`src/rtl/edge_event_counter.sv`:
```
// edge_event_counter
// Counts qualified single-cycle event pulses and raises a level threshold
// interrupt. The running count is handed to a consumer through a four-phase
// rd_req/rd_ack snapshot-and-clear handshake. An event that arrives on the
// same edge as a snapshot is not lost: it becomes the first count of the new
// window.
//
// Optional feature macro: EDGE_EVENT_COUNTER_OVF_EN
//   defined     : count saturates at all-ones and a sticky overflow flag
//                 records any event lost to saturation; the flag is
//                 reported through rd_ovf at snapshot time.
//   not defined : count wraps modulo 2^WIDTH and rd_ovf is always 0.
//
// Reset is synchronous and active-high.

module edge_event_counter #(
  parameter int WIDTH = 8
) (
  input  logic             clk,
  input  logic             rst,
  input  logic             evt,
  input  logic             en,
  input  logic [WIDTH-1:0] thresh,
  input  logic             rd_req,
  output logic             rd_ack,
  output logic [WIDTH-1:0] rd_data,
  output logic             rd_ovf,
  output logic             irq
);

  localparam logic [WIDTH-1:0] CNT_ZERO = {WIDTH{1'b0}};
  localparam logic [WIDTH-1:0] CNT_ONE  = {{(WIDTH-1){1'b0}}, 1'b1};
  localparam logic [WIDTH-1:0] CNT_MAX  = {WIDTH{1'b1}};

  typedef enum logic [0:0] {
    ST_IDLE = 1'b0,
    ST_ACK  = 1'b1
  } state_t;

  // Count after one qualified event. Saturates when the overflow feature is
  // built in, otherwise wraps naturally through the adder carry-out.
  function automatic logic [WIDTH-1:0] count_bump(input logic [WIDTH-1:0] c);
`ifdef EDGE_EVENT_COUNTER_OVF_EN
    if (c == CNT_MAX) begin
      return CNT_MAX;
    end else begin
      return c + CNT_ONE;
    end
`else
    return c + CNT_ONE;
`endif
  endfunction

  // Threshold compare; a zero threshold disables the interrupt entirely.
  function automatic logic thresh_hit(input logic [WIDTH-1:0] c,
                                      input logic [WIDTH-1:0] t);
    if (t == CNT_ZERO) begin
      return 1'b0;
    end else begin
      return (c >= t);
    end
  endfunction

  state_t           state_r;
  logic [WIDTH-1:0] count_r;
  logic             ovf_r;
  logic             rd_ack_r;
  logic [WIDTH-1:0] rd_data_r;
  logic             rd_ovf_r;
  logic             irq_r;

  logic             inc_s;
  logic             snap_s;
  logic             ovf_set_s;
  logic [WIDTH-1:0] count_next_s;
  logic             ovf_next_s;
  logic             irq_next_s;

  // Qualify events and decide whether this edge takes a snapshot.
  always_comb begin
    inc_s  = evt & en;
    snap_s = 1'b0;
    if (state_r == ST_IDLE) begin
      snap_s = rd_req;
    end else begin
      snap_s = 1'b0;
    end
  end

  // Next count and sticky overflow. A snapshot restarts the window, and the
  // same-edge event (if any) is the first count of that new window.
  always_comb begin
    count_next_s = count_r;
    ovf_next_s   = ovf_r;
    ovf_set_s    = 1'b0;
`ifdef EDGE_EVENT_COUNTER_OVF_EN
    ovf_set_s = inc_s & (count_r == CNT_MAX);
`else
    ovf_set_s = 1'b0;
`endif
    if (snap_s) begin
      count_next_s = inc_s ? CNT_ONE : CNT_ZERO;
      ovf_next_s   = 1'b0;
    end else if (inc_s) begin
      count_next_s = count_bump(count_r);
`ifdef EDGE_EVENT_COUNTER_OVF_EN
      ovf_next_s   = ovf_r | ovf_set_s;
`else
      ovf_next_s   = 1'b0;
`endif
    end else begin
      count_next_s = count_r;
      ovf_next_s   = ovf_r;
    end
  end

  // The interrupt is judged on the count that will be held after this edge.
  always_comb begin
    irq_next_s = thresh_hit(count_next_s, thresh);
  end

  // Handshake FSM, counter state and all registered outputs.
  always_ff @(posedge clk) begin
    if (rst) begin
      state_r   <= ST_IDLE;
      count_r   <= CNT_ZERO;
      ovf_r     <= 1'b0;
      rd_ack_r  <= 1'b0;
      rd_data_r <= CNT_ZERO;
      rd_ovf_r  <= 1'b0;
      irq_r     <= 1'b0;
    end else begin
      count_r <= count_next_s;
      ovf_r   <= ovf_next_s;
      irq_r   <= irq_next_s;
      case (state_r)
        ST_IDLE: begin
          if (rd_req) begin
            rd_data_r <= count_r;
            rd_ovf_r  <= ovf_r;
            rd_ack_r  <= 1'b1;
            state_r   <= ST_ACK;
          end else begin
            rd_ack_r  <= 1'b0;
            state_r   <= ST_IDLE;
          end
        end
        ST_ACK: begin
          if (rd_req) begin
            rd_ack_r <= 1'b1;
            state_r  <= ST_ACK;
          end else begin
            rd_ack_r <= 1'b0;
            state_r  <= ST_IDLE;
          end
        end
        default: begin
          rd_ack_r <= 1'b0;
          state_r  <= ST_IDLE;
        end
      endcase
    end
  end

  assign rd_ack  = rd_ack_r;
  assign rd_data = rd_data_r;
  assign rd_ovf  = rd_ovf_r;
  assign irq     = irq_r;

endmodule

```
`config.mk`:
```
export PLATFORM = ihp-sg13g2
export DESIGN_NAME = edge_event_counter
export DESIGN_NICKNAME = d
export VERILOG_FILES = /design/src/rtl/edge_event_counter.sv
export SDC_FILE = /design/constraint.sdc
export NUM_CORES = 1
export LEC_CHECK = 0
export ABC_AREA = 1
export BUFFER_PORTS_ARGS = -buffer_cell sg13g2_buf_2
export CAP_MARGIN = 20
export CORE_UTILIZATION = 40
export DETAILED_ROUTE_END_ITERATION = 10
export PLACE_DENSITY = 0.68
export SYNTH_ARGS = -nofsm -noshare
export SYNTH_HDL_FRONTEND = slang
export SYNTH_SLANG_ARGS = --single-unit
export TNS_END_PERCENT = 100
```
`constraint.sdc`:
```
create_clock -name clk -period 3.4 [get_ports clk]
set_clock_uncertainty 0.1 [all_clocks]
set_input_delay 0.68 -clock clk [delete_from_list [all_inputs] [get_ports clk]]
set_output_delay 0.68 -clock clk [all_outputs]
set_load 0.02 [all_outputs]
```
Yosys cells after proc, flatten, opt, wreduce, memory -nomap -nowiden
Index checks and enable logic that the tools add are counted.

Memory bits (writable): 0. Input bits: 13. Memories: 0. Bits in read-only memories: 0. Bits in latches: 0. Word-level logic and storage cells: 16. Flip-flop bits (word level): 18.

Magnitude comparators: 1. Bitwise gates (word level): 2. Div/mod/pow operators: 0. $add $sub $neg: 1. Multiply operators: 0. Shifts and indexed selects: 0. Muxes and demuxes: 5. Reduce and logical (&&, ||, !) cells: 3. Equal/unequal tests: 0.

Operator list (number): 8-bit 2-to-1 mux (2); 8-bit by 1-bit adder with 8-bit output (second input constant) (1); 8-bit greater-or-equal comparator (1); 8-bit zero test (1); 1-bit 2-to-1 mux (3); 2-bit AND reduction (1); 2-bit OR reduction (1); 1-bit bitwise AND (1); 1-bit NOT (1).

Depth between registers and ports, before layout
Gate-level depths: netlist (run 1).

Depth after elaboration: 4. Gate-level depth with buffers: 13. Mapped depth without buffers: 13.

Worst setup path before layout (run 1)
Ideal clock, no wire load.

Path type: input -> register. From: input en. To: register irq_r (netlist: irq). Setup slack: 1.698 ns. Buffers on the path: 0. Data required time: 3.177 ns. Stages on the path: 10. Data arrival time: 1.480 ns. Cells stage by stage: nand2_2 nor3_2 nand3_1 nor2_2 nand2_2 nand2_2 nand3_1 nor2_1 nor2_1 a21oi_1.

Cells in the longest elaborated chain, start to end: 4. Elaborated cells on any way between the ends: 5. Those cells by class: order compare (1); mux (3); bitwise (1).

Ends and longest elaborated chain: from (decl) (RTL line 22) `input logic en,`; 1-bit bitwise AND (*) (RTL line 81) `inc_s = evt & en;`; 8-bit 2-to-1 mux / 1-bit 2-to-1 mux (equally long branches) (RTL line 104, 102); 8-bit 2-to-1 mux (*) (RTL line 101) `if (snap_s) begin`; 8-bit greater-or-equal comparator (*) (RTL line 60) `return (c >= t);`; to (signal assigned) (RTL line 135) `irq_r <= irq_next_s;`; to (decl) (RTL line 70) `logic irq_r;`.

Mark *: on every way between the ends. The rest lies on a longest branch, timed or not. A chain may end at the register's enable or synchronous reset.

Worst setup path in the final report (run 1)
Same ends and word-level chain as after synthesis.

==> results of run 1 <==
==> cell usage after synthesis <==
master	n
a21oi_1	14
and2_1	1
and3_1	1
buf_1	3
buf_8	1
dfrbpq_1	18
inv_1	13
nand2_1	20
nand2_2	4
nand2b_1	1
nand3_1	7
nand4_1	1
nor2_1	19
nor2_2	1
nor2b_1	4
nor3_1	3
nor3_2	1
nor4_1	2
o21ai_1	8
tiehi	1
tielo	1
xor2_1	1
==> placed cells by master, fill, tap and decap left out, drive strengths merged <==
cell and instances:
and2 1, nor2 20, nor2b 4, o21ai 8
nand2 24, nand2b 1, buf 31, nand3 7
tielo 1, tiehi 18, a21oi 14, dfrbpq 18
inv 15, xor2 1, nand4 1, nor3 4
and3 1, nor4 2
==> area by class of cell <==
class,instances,share of cell area
clock buffers,5,0.0213
clock inverters,2,0.00510
inverters,13,0.0332
multi-input cells,88,0.355
flip-flops and latches,18,0.413
tie cells,19,0.0646
repair buffers,26,0.107
==> state kept, by name, indices dropped and copies added, names as in the netlist <==
register  flops
count_r       8
rd_data       8
rd_ack        1
irq           1
==> power breakdown <==
group | switching, uW | internal, uW | total, uW
Combinational | 21.4 | 12.9 | 34.4
Sequential | 2.51 | 293 | 296
Clock | 45.4 | 30.9 | 76.4
==> metal layers <==
layer   share of wire  wire [microns]  track usage  vias to the layer above
Metal2           0.54            1600        0.117                      333
Metal1              -               -            -                      486
Metal3           0.46            1390       0.0760                        0
Metal5              0               0            0                        -
Metal4              0               0            0                        0
==> final timing paths <==
check,from,to,slack [ns],cells past startpoint
max reg2reg,count_r[2],irq,2.08,10
min,rd_data[3],rd_data[3],0.20,2
min reg2reg,rd_data[3],rd_data[3],0.20,2
max,en,irq,1.71,11
==> worst max-delay path, cell delays in order <==
cell and delay, ns:
buf_2 0.07, nand2_2 0.08, nor3_2 0.14, nand3_1 0.16, nor2_2 0.13, nand2_2 0.07
nand2_2 0.03, nand3_1 0.11, nor2_1 0.08, nor2_1 0.04, a21oi_1 0.07
==> logic make-up (layout without fill, tap and decap cells) <==
family	Yosys count	count (layout)	synth area share
compound gates	22	22	0.113
other cells	2	19	0.00820
simple gates	65	65	0.307
flops	18	18	0.498
xor+xnor	1	1	0.00820
buf+inv	17	46	0.0656
==> through the flow <==
stage	instance area [sq um]	hold WS (ns)	setup slack [ns]	instances	util
finish	2130	0.201	1.71	171	0.501
CTS	2130	0.210	1.70	171	0.501
floorplan	1890	0.190	1.70	142	-
global placement	2080	0.183	1.55	164	0.488
global route	2130	0.238	1.57	171	0.501
detailed placement	2080	0.194	1.50	164	0.488
==> flow_summary.ini, run 1 <==
[synth]
ys_warn_count = 1
yosysTopAreaCell = dfrbpq_1
syn_area_sq_um = 1770
yosysUniqueCellTypes = 22
syn_area_per_cell_sq_um = 14.2
synth_top_area_share = 0.498
yosys-top-cells-area = dfrbpq_1 50%, nand2_1 8.2%, nor2_1 7.8%, a21oi_1 7.2%, o21ai_1 4.1%
synth_seq_cells = 18
synthCells = 125
yosysSeqAreaShare = 0.498

[finish]
regArea_sq_um = 882
nNetsFinal = 184
nFillCells = 262
multi_input_area_sq_um = 758
syn2layout_area_growth_pct = 20.5
num_antenna_cells = 0
drive_gt1_frac = 0.193

[placement]
io_buffer_count = 22
place.gp.congestion = 0.549
dp_hpwl_mm = 2.47

[timing]
tightest_slew_ns = 0.206
drv_fanout = 0
slew-limit-headroom = 0.918
setup_tns_ns = 0
hold_violations = 0
layout_min_cycle_time_ns = 1.69
rsz0062_at_grt = no
finalMaxSlewViolations = 0
fmax_mhz = 591
post-route-period-util = 0.497
setup_violations = 0

[clock_tree]
cts_made_buffers = 5
cts_setup_buffers = 0
clk_path_buf_depth = 2
cts-root-buf = buf_2
cts_hold_buf = 0
h-tree-depth = 2
cts_sinks = 18
insertion_delay_ns = 0.19
clkSlewWorstSetupHoldPaths_ns = 0.05
cts_repair_resize_count = 0
cts_tree = built

[power]
power.density_nw_per_um2 = 191
p_leak_uw = 0.138
finalPower_uw = 407
vdd_ir_drop_max_mv = 4.97

[global_route]
grtUsageTotal = 0.0469
grt_overflow_total = 0
grt_pass1_vias = 926
grt_max_degree = 9
antenna_found_initial = 0
grt_pass1_wl_mm = 5.34

[routing]
drtIter0Drc = 29
avgRoutedWirePerCell_microns = 17.4
vias = 819
viasPerCell = 4.79
ant_nets = 0
first_pass_iters = 4
drt_wl_total_mm = 2.98
drc = 0

[worst_setup_path]
worstSetupPathType = in2reg
critPathMaxFanout = 4
critical_path_arrival_ns = 1.66
start_kind = input pin
critPathRequiredTime_ns = 3.37
worst_setup_path_end_kind = flop

[floorplan]
start_util = 0.416
core-area_sq_um = 4260
die_y_microns = 102
dieArea_sq_um = 10300
io_pins = 24
well_tap_count = 0
fp.dieW_microns = 102
placementRows = 17

[worst_hold_path]
hold_class = reg2reg

[flow_run]
drv_cap = 0

[run_status]
outcome = completed
Power figures use the tool's default switching activity.
==> run 2, diff against run 1 <==
--- a/config.mk
+++ b/config.mk
@@ -5,12 +5,12 @@
 export SDC_FILE = /design/constraint.sdc
 export NUM_CORES = 1
 export LEC_CHECK = 0
-export ABC_AREA = 1
+export ABC_AREA = 0
 export BUFFER_PORTS_ARGS = -buffer_cell sg13g2_buf_2
 export CAP_MARGIN = 20
 export CORE_UTILIZATION = 40
 export DETAILED_ROUTE_END_ITERATION = 10
-export PLACE_DENSITY = 0.68
+export PLACE_DENSITY = 0.67
 export SYNTH_ARGS = -nofsm -noshare
 export SYNTH_HDL_FRONTEND = slang
 export SYNTH_SLANG_ARGS = --single-unit
==> constraint.sdc (replaced) <==
create_clock -name clk -period 1.7 [get_ports clk]
set_clock_uncertainty 0.1 [all_clocks]
set_input_delay 0.34 -clock clk [delete_from_list [all_inputs] [get_ports clk]]
set_output_delay 0.34 -clock clk [all_outputs]
set_load 0.02 [all_outputs]
==> run 2 against run 1 <==
Combinational power rose by 80%; power rose by 110%; clock power rose to 2.7 times the previous value.
==> flow_summary.ini, run 2 <==
[worst_setup_path]
path_buf_inv = 1
critical_path_arrival_ns = 1.33
start_kind = flop
critPathMaxFanout = 6
worstSetupPathType = reg2reg
worst_path_max_delay_cell = and4_1
slowest_delay_ns = 0.27
worst_setup_path_end_kind = flop
critical-path-top-delay-family = simple AND/OR/NAND/NOR gates
rr_worst_depth = 7
critPathRequiredTime_ns = 1.66
crit_chain = and4_1 -> buf_1 -> a21o_1 -> nand3_1 -> nor4_2 -> o21ai_1 -> a21oi_1
cp.depth = 7

[global_route]
antenna_found_initial = 0
grt_pass1_wl_mm = 6.44
grt_pass1_vias = 1058
grt_overflow_total = 0
grtUsageTotal = 0.0514
grt_max_degree = 9

[floorplan]
die_y_microns = 108
dieArea_sq_um = 11600
io_pins = 24
core-area_sq_um = 4900
start_util = 0.429
well_tap_count = 0
fp.dieW_microns = 108
placementRows = 18

[synth]
yosys-top-cells-area = dfrbpq_1 42%, nand2_1 7.9%, a21oi_1 6.9%, o21ai_1 5.6%, a21o_1 3.6%
yosysUniqueCellTypes = 28
synthCells = 141
synth_seq_cells = 18
synthTopCellsByCount = 23 x nand2_1, 18 x dfrbpq_1, 16 x a21oi_1, 13 x o21ai_1, 10 x nor2_1
ys.flop_type = dfrbpq_1
synth_top_area_share = 0.419
yosysSeqAreaShare = 0.419
syn_area_sq_um = 2100
synth_most_common_cell = nand2_1
yosysTopAreaCell = dfrbpq_1
syn_area_per_cell_sq_um = 14.9
ys_warn_count = 1

[clock_tree]
cts_hold_buf = 0
h-tree-depth = 2
cts-root-buf = buf_4
clkSlewWorstSetupHoldPaths_ns = 0.04
cts_made_buffers = 5
cts_repair_resize_count = 0
clk_path_buf_depth = 2
cts_tree = built
insertion_delay_ns = 0.18
cts_setup_buffers = 0
cts_sinks = 18

[finish]
nFillCells = 293
instances_no_fill = 186
final_core_util = 0.496
regArea_sq_um = 882
layout_common_cells = 23 x nand2_1, 22 x buf_2, 18 x dfrbpq_1, 18 x tiehi, 16 x a21oi_1
syn2layout_area_growth_pct = 15.5
drive_gt1_frac = 0.161
nNetsFinal = 199
num_antenna_cells = 0
multi_input_area_sq_um = 1040
final_common_cell = nand2_1

[power]
vdd_ir_drop_max_mv = 3.47
p_leak_uw = 0.163
finalPower_uw = 846
power.density_nw_per_um2 = 348

[routing]
drc = 0
drtIter0Drc = 38
vias = 1072
drt_wl_total_mm = 3.85
viasPerCell = 5.76
first_pass_iters = 4
avgRoutedWirePerCell_microns = 20.7
ant_nets = 0

[placement]
pre_cts_ws_ns = 0.178
dp_hpwl_mm = 3.16
io_buffer_count = 22
dpl.cell_count = 179
place.gp.congestion = 0.497

[timing]
hold_violations = 0
tightest_slew_ns = 0.322
drv_fanout = 0
fmax_mhz = 735
layout_min_cycle_time_ns = 1.36
post-route-period-util = 0.800
rsz0062_at_grt = no
slew-limit-headroom = 0.872
setup_tns_ns = 0
finalMaxSlewViolations = 0
setup_violations = 0
setup_slack_ns = 0.339

[worst_hold_path]
hold_class = reg2reg
hold_depth = 2

[flow_run]
drv_cap = 0

[run_status]
outcome = completed
run 2: changes by cell type in the layout (fill, tap and decap cells not counted), moves of 4 or more:
cell     before  now
o21ai_1       8   13
nor2_1       19   10
buf_4         0    5
buf_2        27   22
xnor2_1       0    5
inv_1        15    8
nand2_2       4    0
a21o_1        0    6
run 2: path summary, 6_finish.rpt:
check	start	end	slack, ns
worst max-delay path	count_r[1]	irq	0.34
worst max register to register	count_r[1]	irq	0.34
worst min-delay path	rd_data[2]	rd_data[2]	0.20
worst min register to register	rd_data[2]	rd_data[2]	0.20
run 2: layout make-up:
class / instances / area share
Sequential cell: 18 / 0.363
Timing Repair Buffer: 29 / 0.103
Clock inverter: 2 / 0.00448
Tie cell: 19 / 0.0568
Clock buffer: 5 / 0.0299
Inverter: 6 / 0.0134
Multi-Input combinational cell: 107 / 0.429
run 2: worst min-delay path, cell delays in order, from the launching register on:
cell and delay (ns):
dfrbpq_1 0.18, nand2_1 0.03, a21oi_1 0.05
run 2: report_power, final:
group | total [uW] | internal, uW | switching [uW]
Combinational | 61.9 | 22.4 | 39.5
Clock | 205 | 111 | 93.6
Sequential | 579 | 577 | 2.76
Total | 846 | 710 | 136
run 2: cells by family after synthesis:
group / after synthesis / share of synthesized area
AOI/OAI and AO/OA: 38 / 0.179
other: 2 / 0.00690
xor gates and xnor gates: 7 / 0.0483
and+or+nand+nor: 62 / 0.269
buffers and inverters: 14 / 0.0777
DFF: 18 / 0.419
run 2: per-layer routing:
metal,GRT usage,up-vias,wire length [microns]
Metal5,0,-,0
Metal4,0,0,71
Metal3,0.0792,21,1670
Metal2,0.133,478,2100
Metal1,-,573,-
run 2: through the flow:
stage	hold WS (ns)	area [sq um]
after floorplan	0.183	2230
after global placement	0.187	2350
after detailed placement	0.190	2350
after CTS	0.199	2430
after global routing	0.199	2430
final	0.196	2430
==> run 3, diff against run 2 <==
--- a/config.mk
+++ b/config.mk
@@ -5,12 +5,12 @@
 export SDC_FILE = /design/constraint.sdc
 export NUM_CORES = 1
 export LEC_CHECK = 0
-export ABC_AREA = 0
+export ABC_AREA = 1
 export BUFFER_PORTS_ARGS = -buffer_cell sg13g2_buf_2
 export CAP_MARGIN = 20
 export CORE_UTILIZATION = 40
 export DETAILED_ROUTE_END_ITERATION = 10
-export PLACE_DENSITY = 0.67
+export PLACE_DENSITY = 0.68
 export SYNTH_ARGS = -nofsm -noshare
 export SYNTH_HDL_FRONTEND = slang
 export SYNTH_SLANG_ARGS = --single-unit
==> constraint.sdc (replaced) <==
create_clock -name clk -period 1.4 [get_ports clk]
set_clock_uncertainty 0.1 [all_clocks]
set_input_delay 0.28 -clock clk [delete_from_list [all_inputs] [get_ports clk]]
set_output_delay 0.28 -clock clk [all_outputs]
set_load 0.02 [all_outputs]
==> run 3 against run 2 <==
Die area fell by 11%; final area fell by 9.9%; first-iteration DRC count fell by 29%; count of clock-buffer cells in the layout did not move; final cell count fell by 4.3%; largest power group unchanged; worst hold slack got worse by 0.056 ns; sequential share of layout area rose by 4.1 points; maximum frequency rose by 9.2%; global-route usage fell by 0.47 points; non-clock buffer count rose by 4; sequential power rose by 24%; clock power fell by 9.8%.
==> flow_summary.ini, run 3 (same netlist as run 1, synthesis figures left out) <==
[run_status]
outcome = completed

[placement]
dp_hpwl_mm = 2.52
place.gp.congestion = 0.549
pre_cts_ws_ns = 0.00344
io_buffer_count = 22
placed_area_sq_um = 2120

[worst_setup_path]
slowest_delay_ns = 0.21
start_kind = flop
critPathMaxFanout = 3
crit_chain = inv_1 -> nor3_2 -> nand3_1 -> nor2_2 -> nand2_2 -> nand2_2 -> nand3_1 -> nor2_1 -> nor2_1 -> a21oi_1
reg2reg_slack_ns = 0.15
worstSetupPathType = reg2reg
rr_startpoint = count_r[2]
rr_worst_depth = 10
critPathRequiredTime_ns = 1.37
worst_path_max_delay_cell = dfrbpq_1
worstReg2RegEnd = irq
critical_path_arrival_ns = 1.22
worst_setup_path_end_kind = flop

[timing]
tightest_slew_ns = 0.176
hold_violations = 0
layout_min_cycle_time_ns = 1.25
rsz0062_at_grt = no
slew-limit-headroom = 0.930
setup_tns_ns = 0
setup_violations = 0
post-route-period-util = 0.890
drv_fanout = 0
setup_slack_ns = 0.154
finalMaxSlewViolations = 0
fmax_mhz = 802

[power]
p_comb_frac = 0.087
switching_power_uw = 170
internal_power_uw = 821
pwr-share-seq = 0.725
p_leak_uw = 0.133
finalPower_uw = 991
vdd_ir_drop_max_mv = 1.90
power.density_nw_per_um2 = 453
p_clk_frac = 0.187
p_sw_frac = 0.171

[floorplan]
io_pins = 24
placementRows = 17
core-area_sq_um = 4260
start_util = 0.416
dieArea_sq_um = 10300
fp.dieW_microns = 102
well_tap_count = 0
die_y_microns = 102

[finish]
postLayoutCellArea_sq_um = 2190
nFillCells = 280
syn2layout_area_growth_pct = 23.6
nNetsFinal = 191
drive_gt1_frac = 0.197
final_common_cell = buf_2
num_antenna_cells = 0
layout_common_cells = 28 x buf_2, 20 x nand2_1, 19 x nor2_1, 18 x tiehi, 17 x dfrbpq_1

[routing]
wl_metal2_mm = 1.62
dr_wl_metal3_mm = 1.42
ant_nets = 0
drt_wl_total_mm = 3.06
viasPerCell = 4.84
avgRoutedWirePerCell_microns = 17.2
vias = 862
drc = 0
wl_metal4_microns = 21
drtIter0Drc = 27
first_pass_iters = 4

[global_route]
grtUsageTotal = 0.0467
grt_max_degree = 9
grt_overflow_total = 0
grt_pass1_vias = 917
antenna_found_initial = 0
grt_pass1_wl_mm = 5.18

[clock_tree]
clkSlewWorstSetupHoldPaths_ns = 0.05
insertion_delay_ns = 0.19
cts-root-buf = buf_2
cts_sinks = 18
cts_made_buffers = 5
h-tree-depth = 2
cts_tree = built
clk_path_buf_depth = 2

[flow_run]
drv_cap = 0

[worst_hold_path]
hold_class = in2reg
hold_depth = 2
min_from = rd_req
min_to = rd_ack
==> run 3: worst max-delay path, delay by kind of cell, from the launching register on <==
family / cells / cell delay, ns
DFF: 1 / 0.21
buffers and inverters: 1 / 0.06
and+or+nand+nor: 8 / 0.70
AOI/OAI and AO/OA: 1 / 0.07
==> run 3: worst max path at each step <==
stage	to	slack, ns	from	cells after the start
finish	irq	0.15	count_r[2]	10
global route	irq	0.003	count_r[2]	10
global placement	irq	0.03	en	12
detailed placement	irq	0.003	en	12
floorplan	irq	0.1	en	10
CTS	irq	0.13	count_r[0]	11
==> run 3: final cells by class <==
cell class                 count  area (sq um)  share of cell area
clock buffer                   5          45.4              0.0207
clock inverter                 2          10.9             0.00498
inverter                      13          70.8              0.0323
multi-input combinational     88           758               0.347
sequential                    18           884               0.404
tie                           19           138              0.0630
timing repair buffer          33           281               0.129
==> run 3: repair_timing <==
action,in CTS,in global routing
endpoints found under the setup margin,0,1
setup buffers,0,2
resized for setup,0,1
hold buffers,0,0
==> run 3: stage by stage <==
stage,utilization,instances,hold slack [ns]
after CTS,0.510,176,0.132
after global placement,0.497,169,0.182
after detailed placement,0.497,169,0.181
after floorplan,-,142,0.190
final,0.514,178,0.140
after global routing,0.514,178,0.108
==> run 3: layer usage <==
metal / share of wire / vias up / GRT usage
Metal1: - / 502 / -
Metal2: 0.53 / 353 / 0.114
Metal3: 0.46 / 7 / 0.0778
Metal4: 0.0069 / 0 / 0
Metal5: 0 / - / 0
==> run 3: power by group through the flow <==
stage,Combinational [uW],Sequential [uW],Clock (uW)
finish,86.6,719,185
detailed placement,85.2,729,0
floorplan,43.3,737,0
CTS,85.7,718,197
global route,97.6,718,222
global placement,84.3,729,0
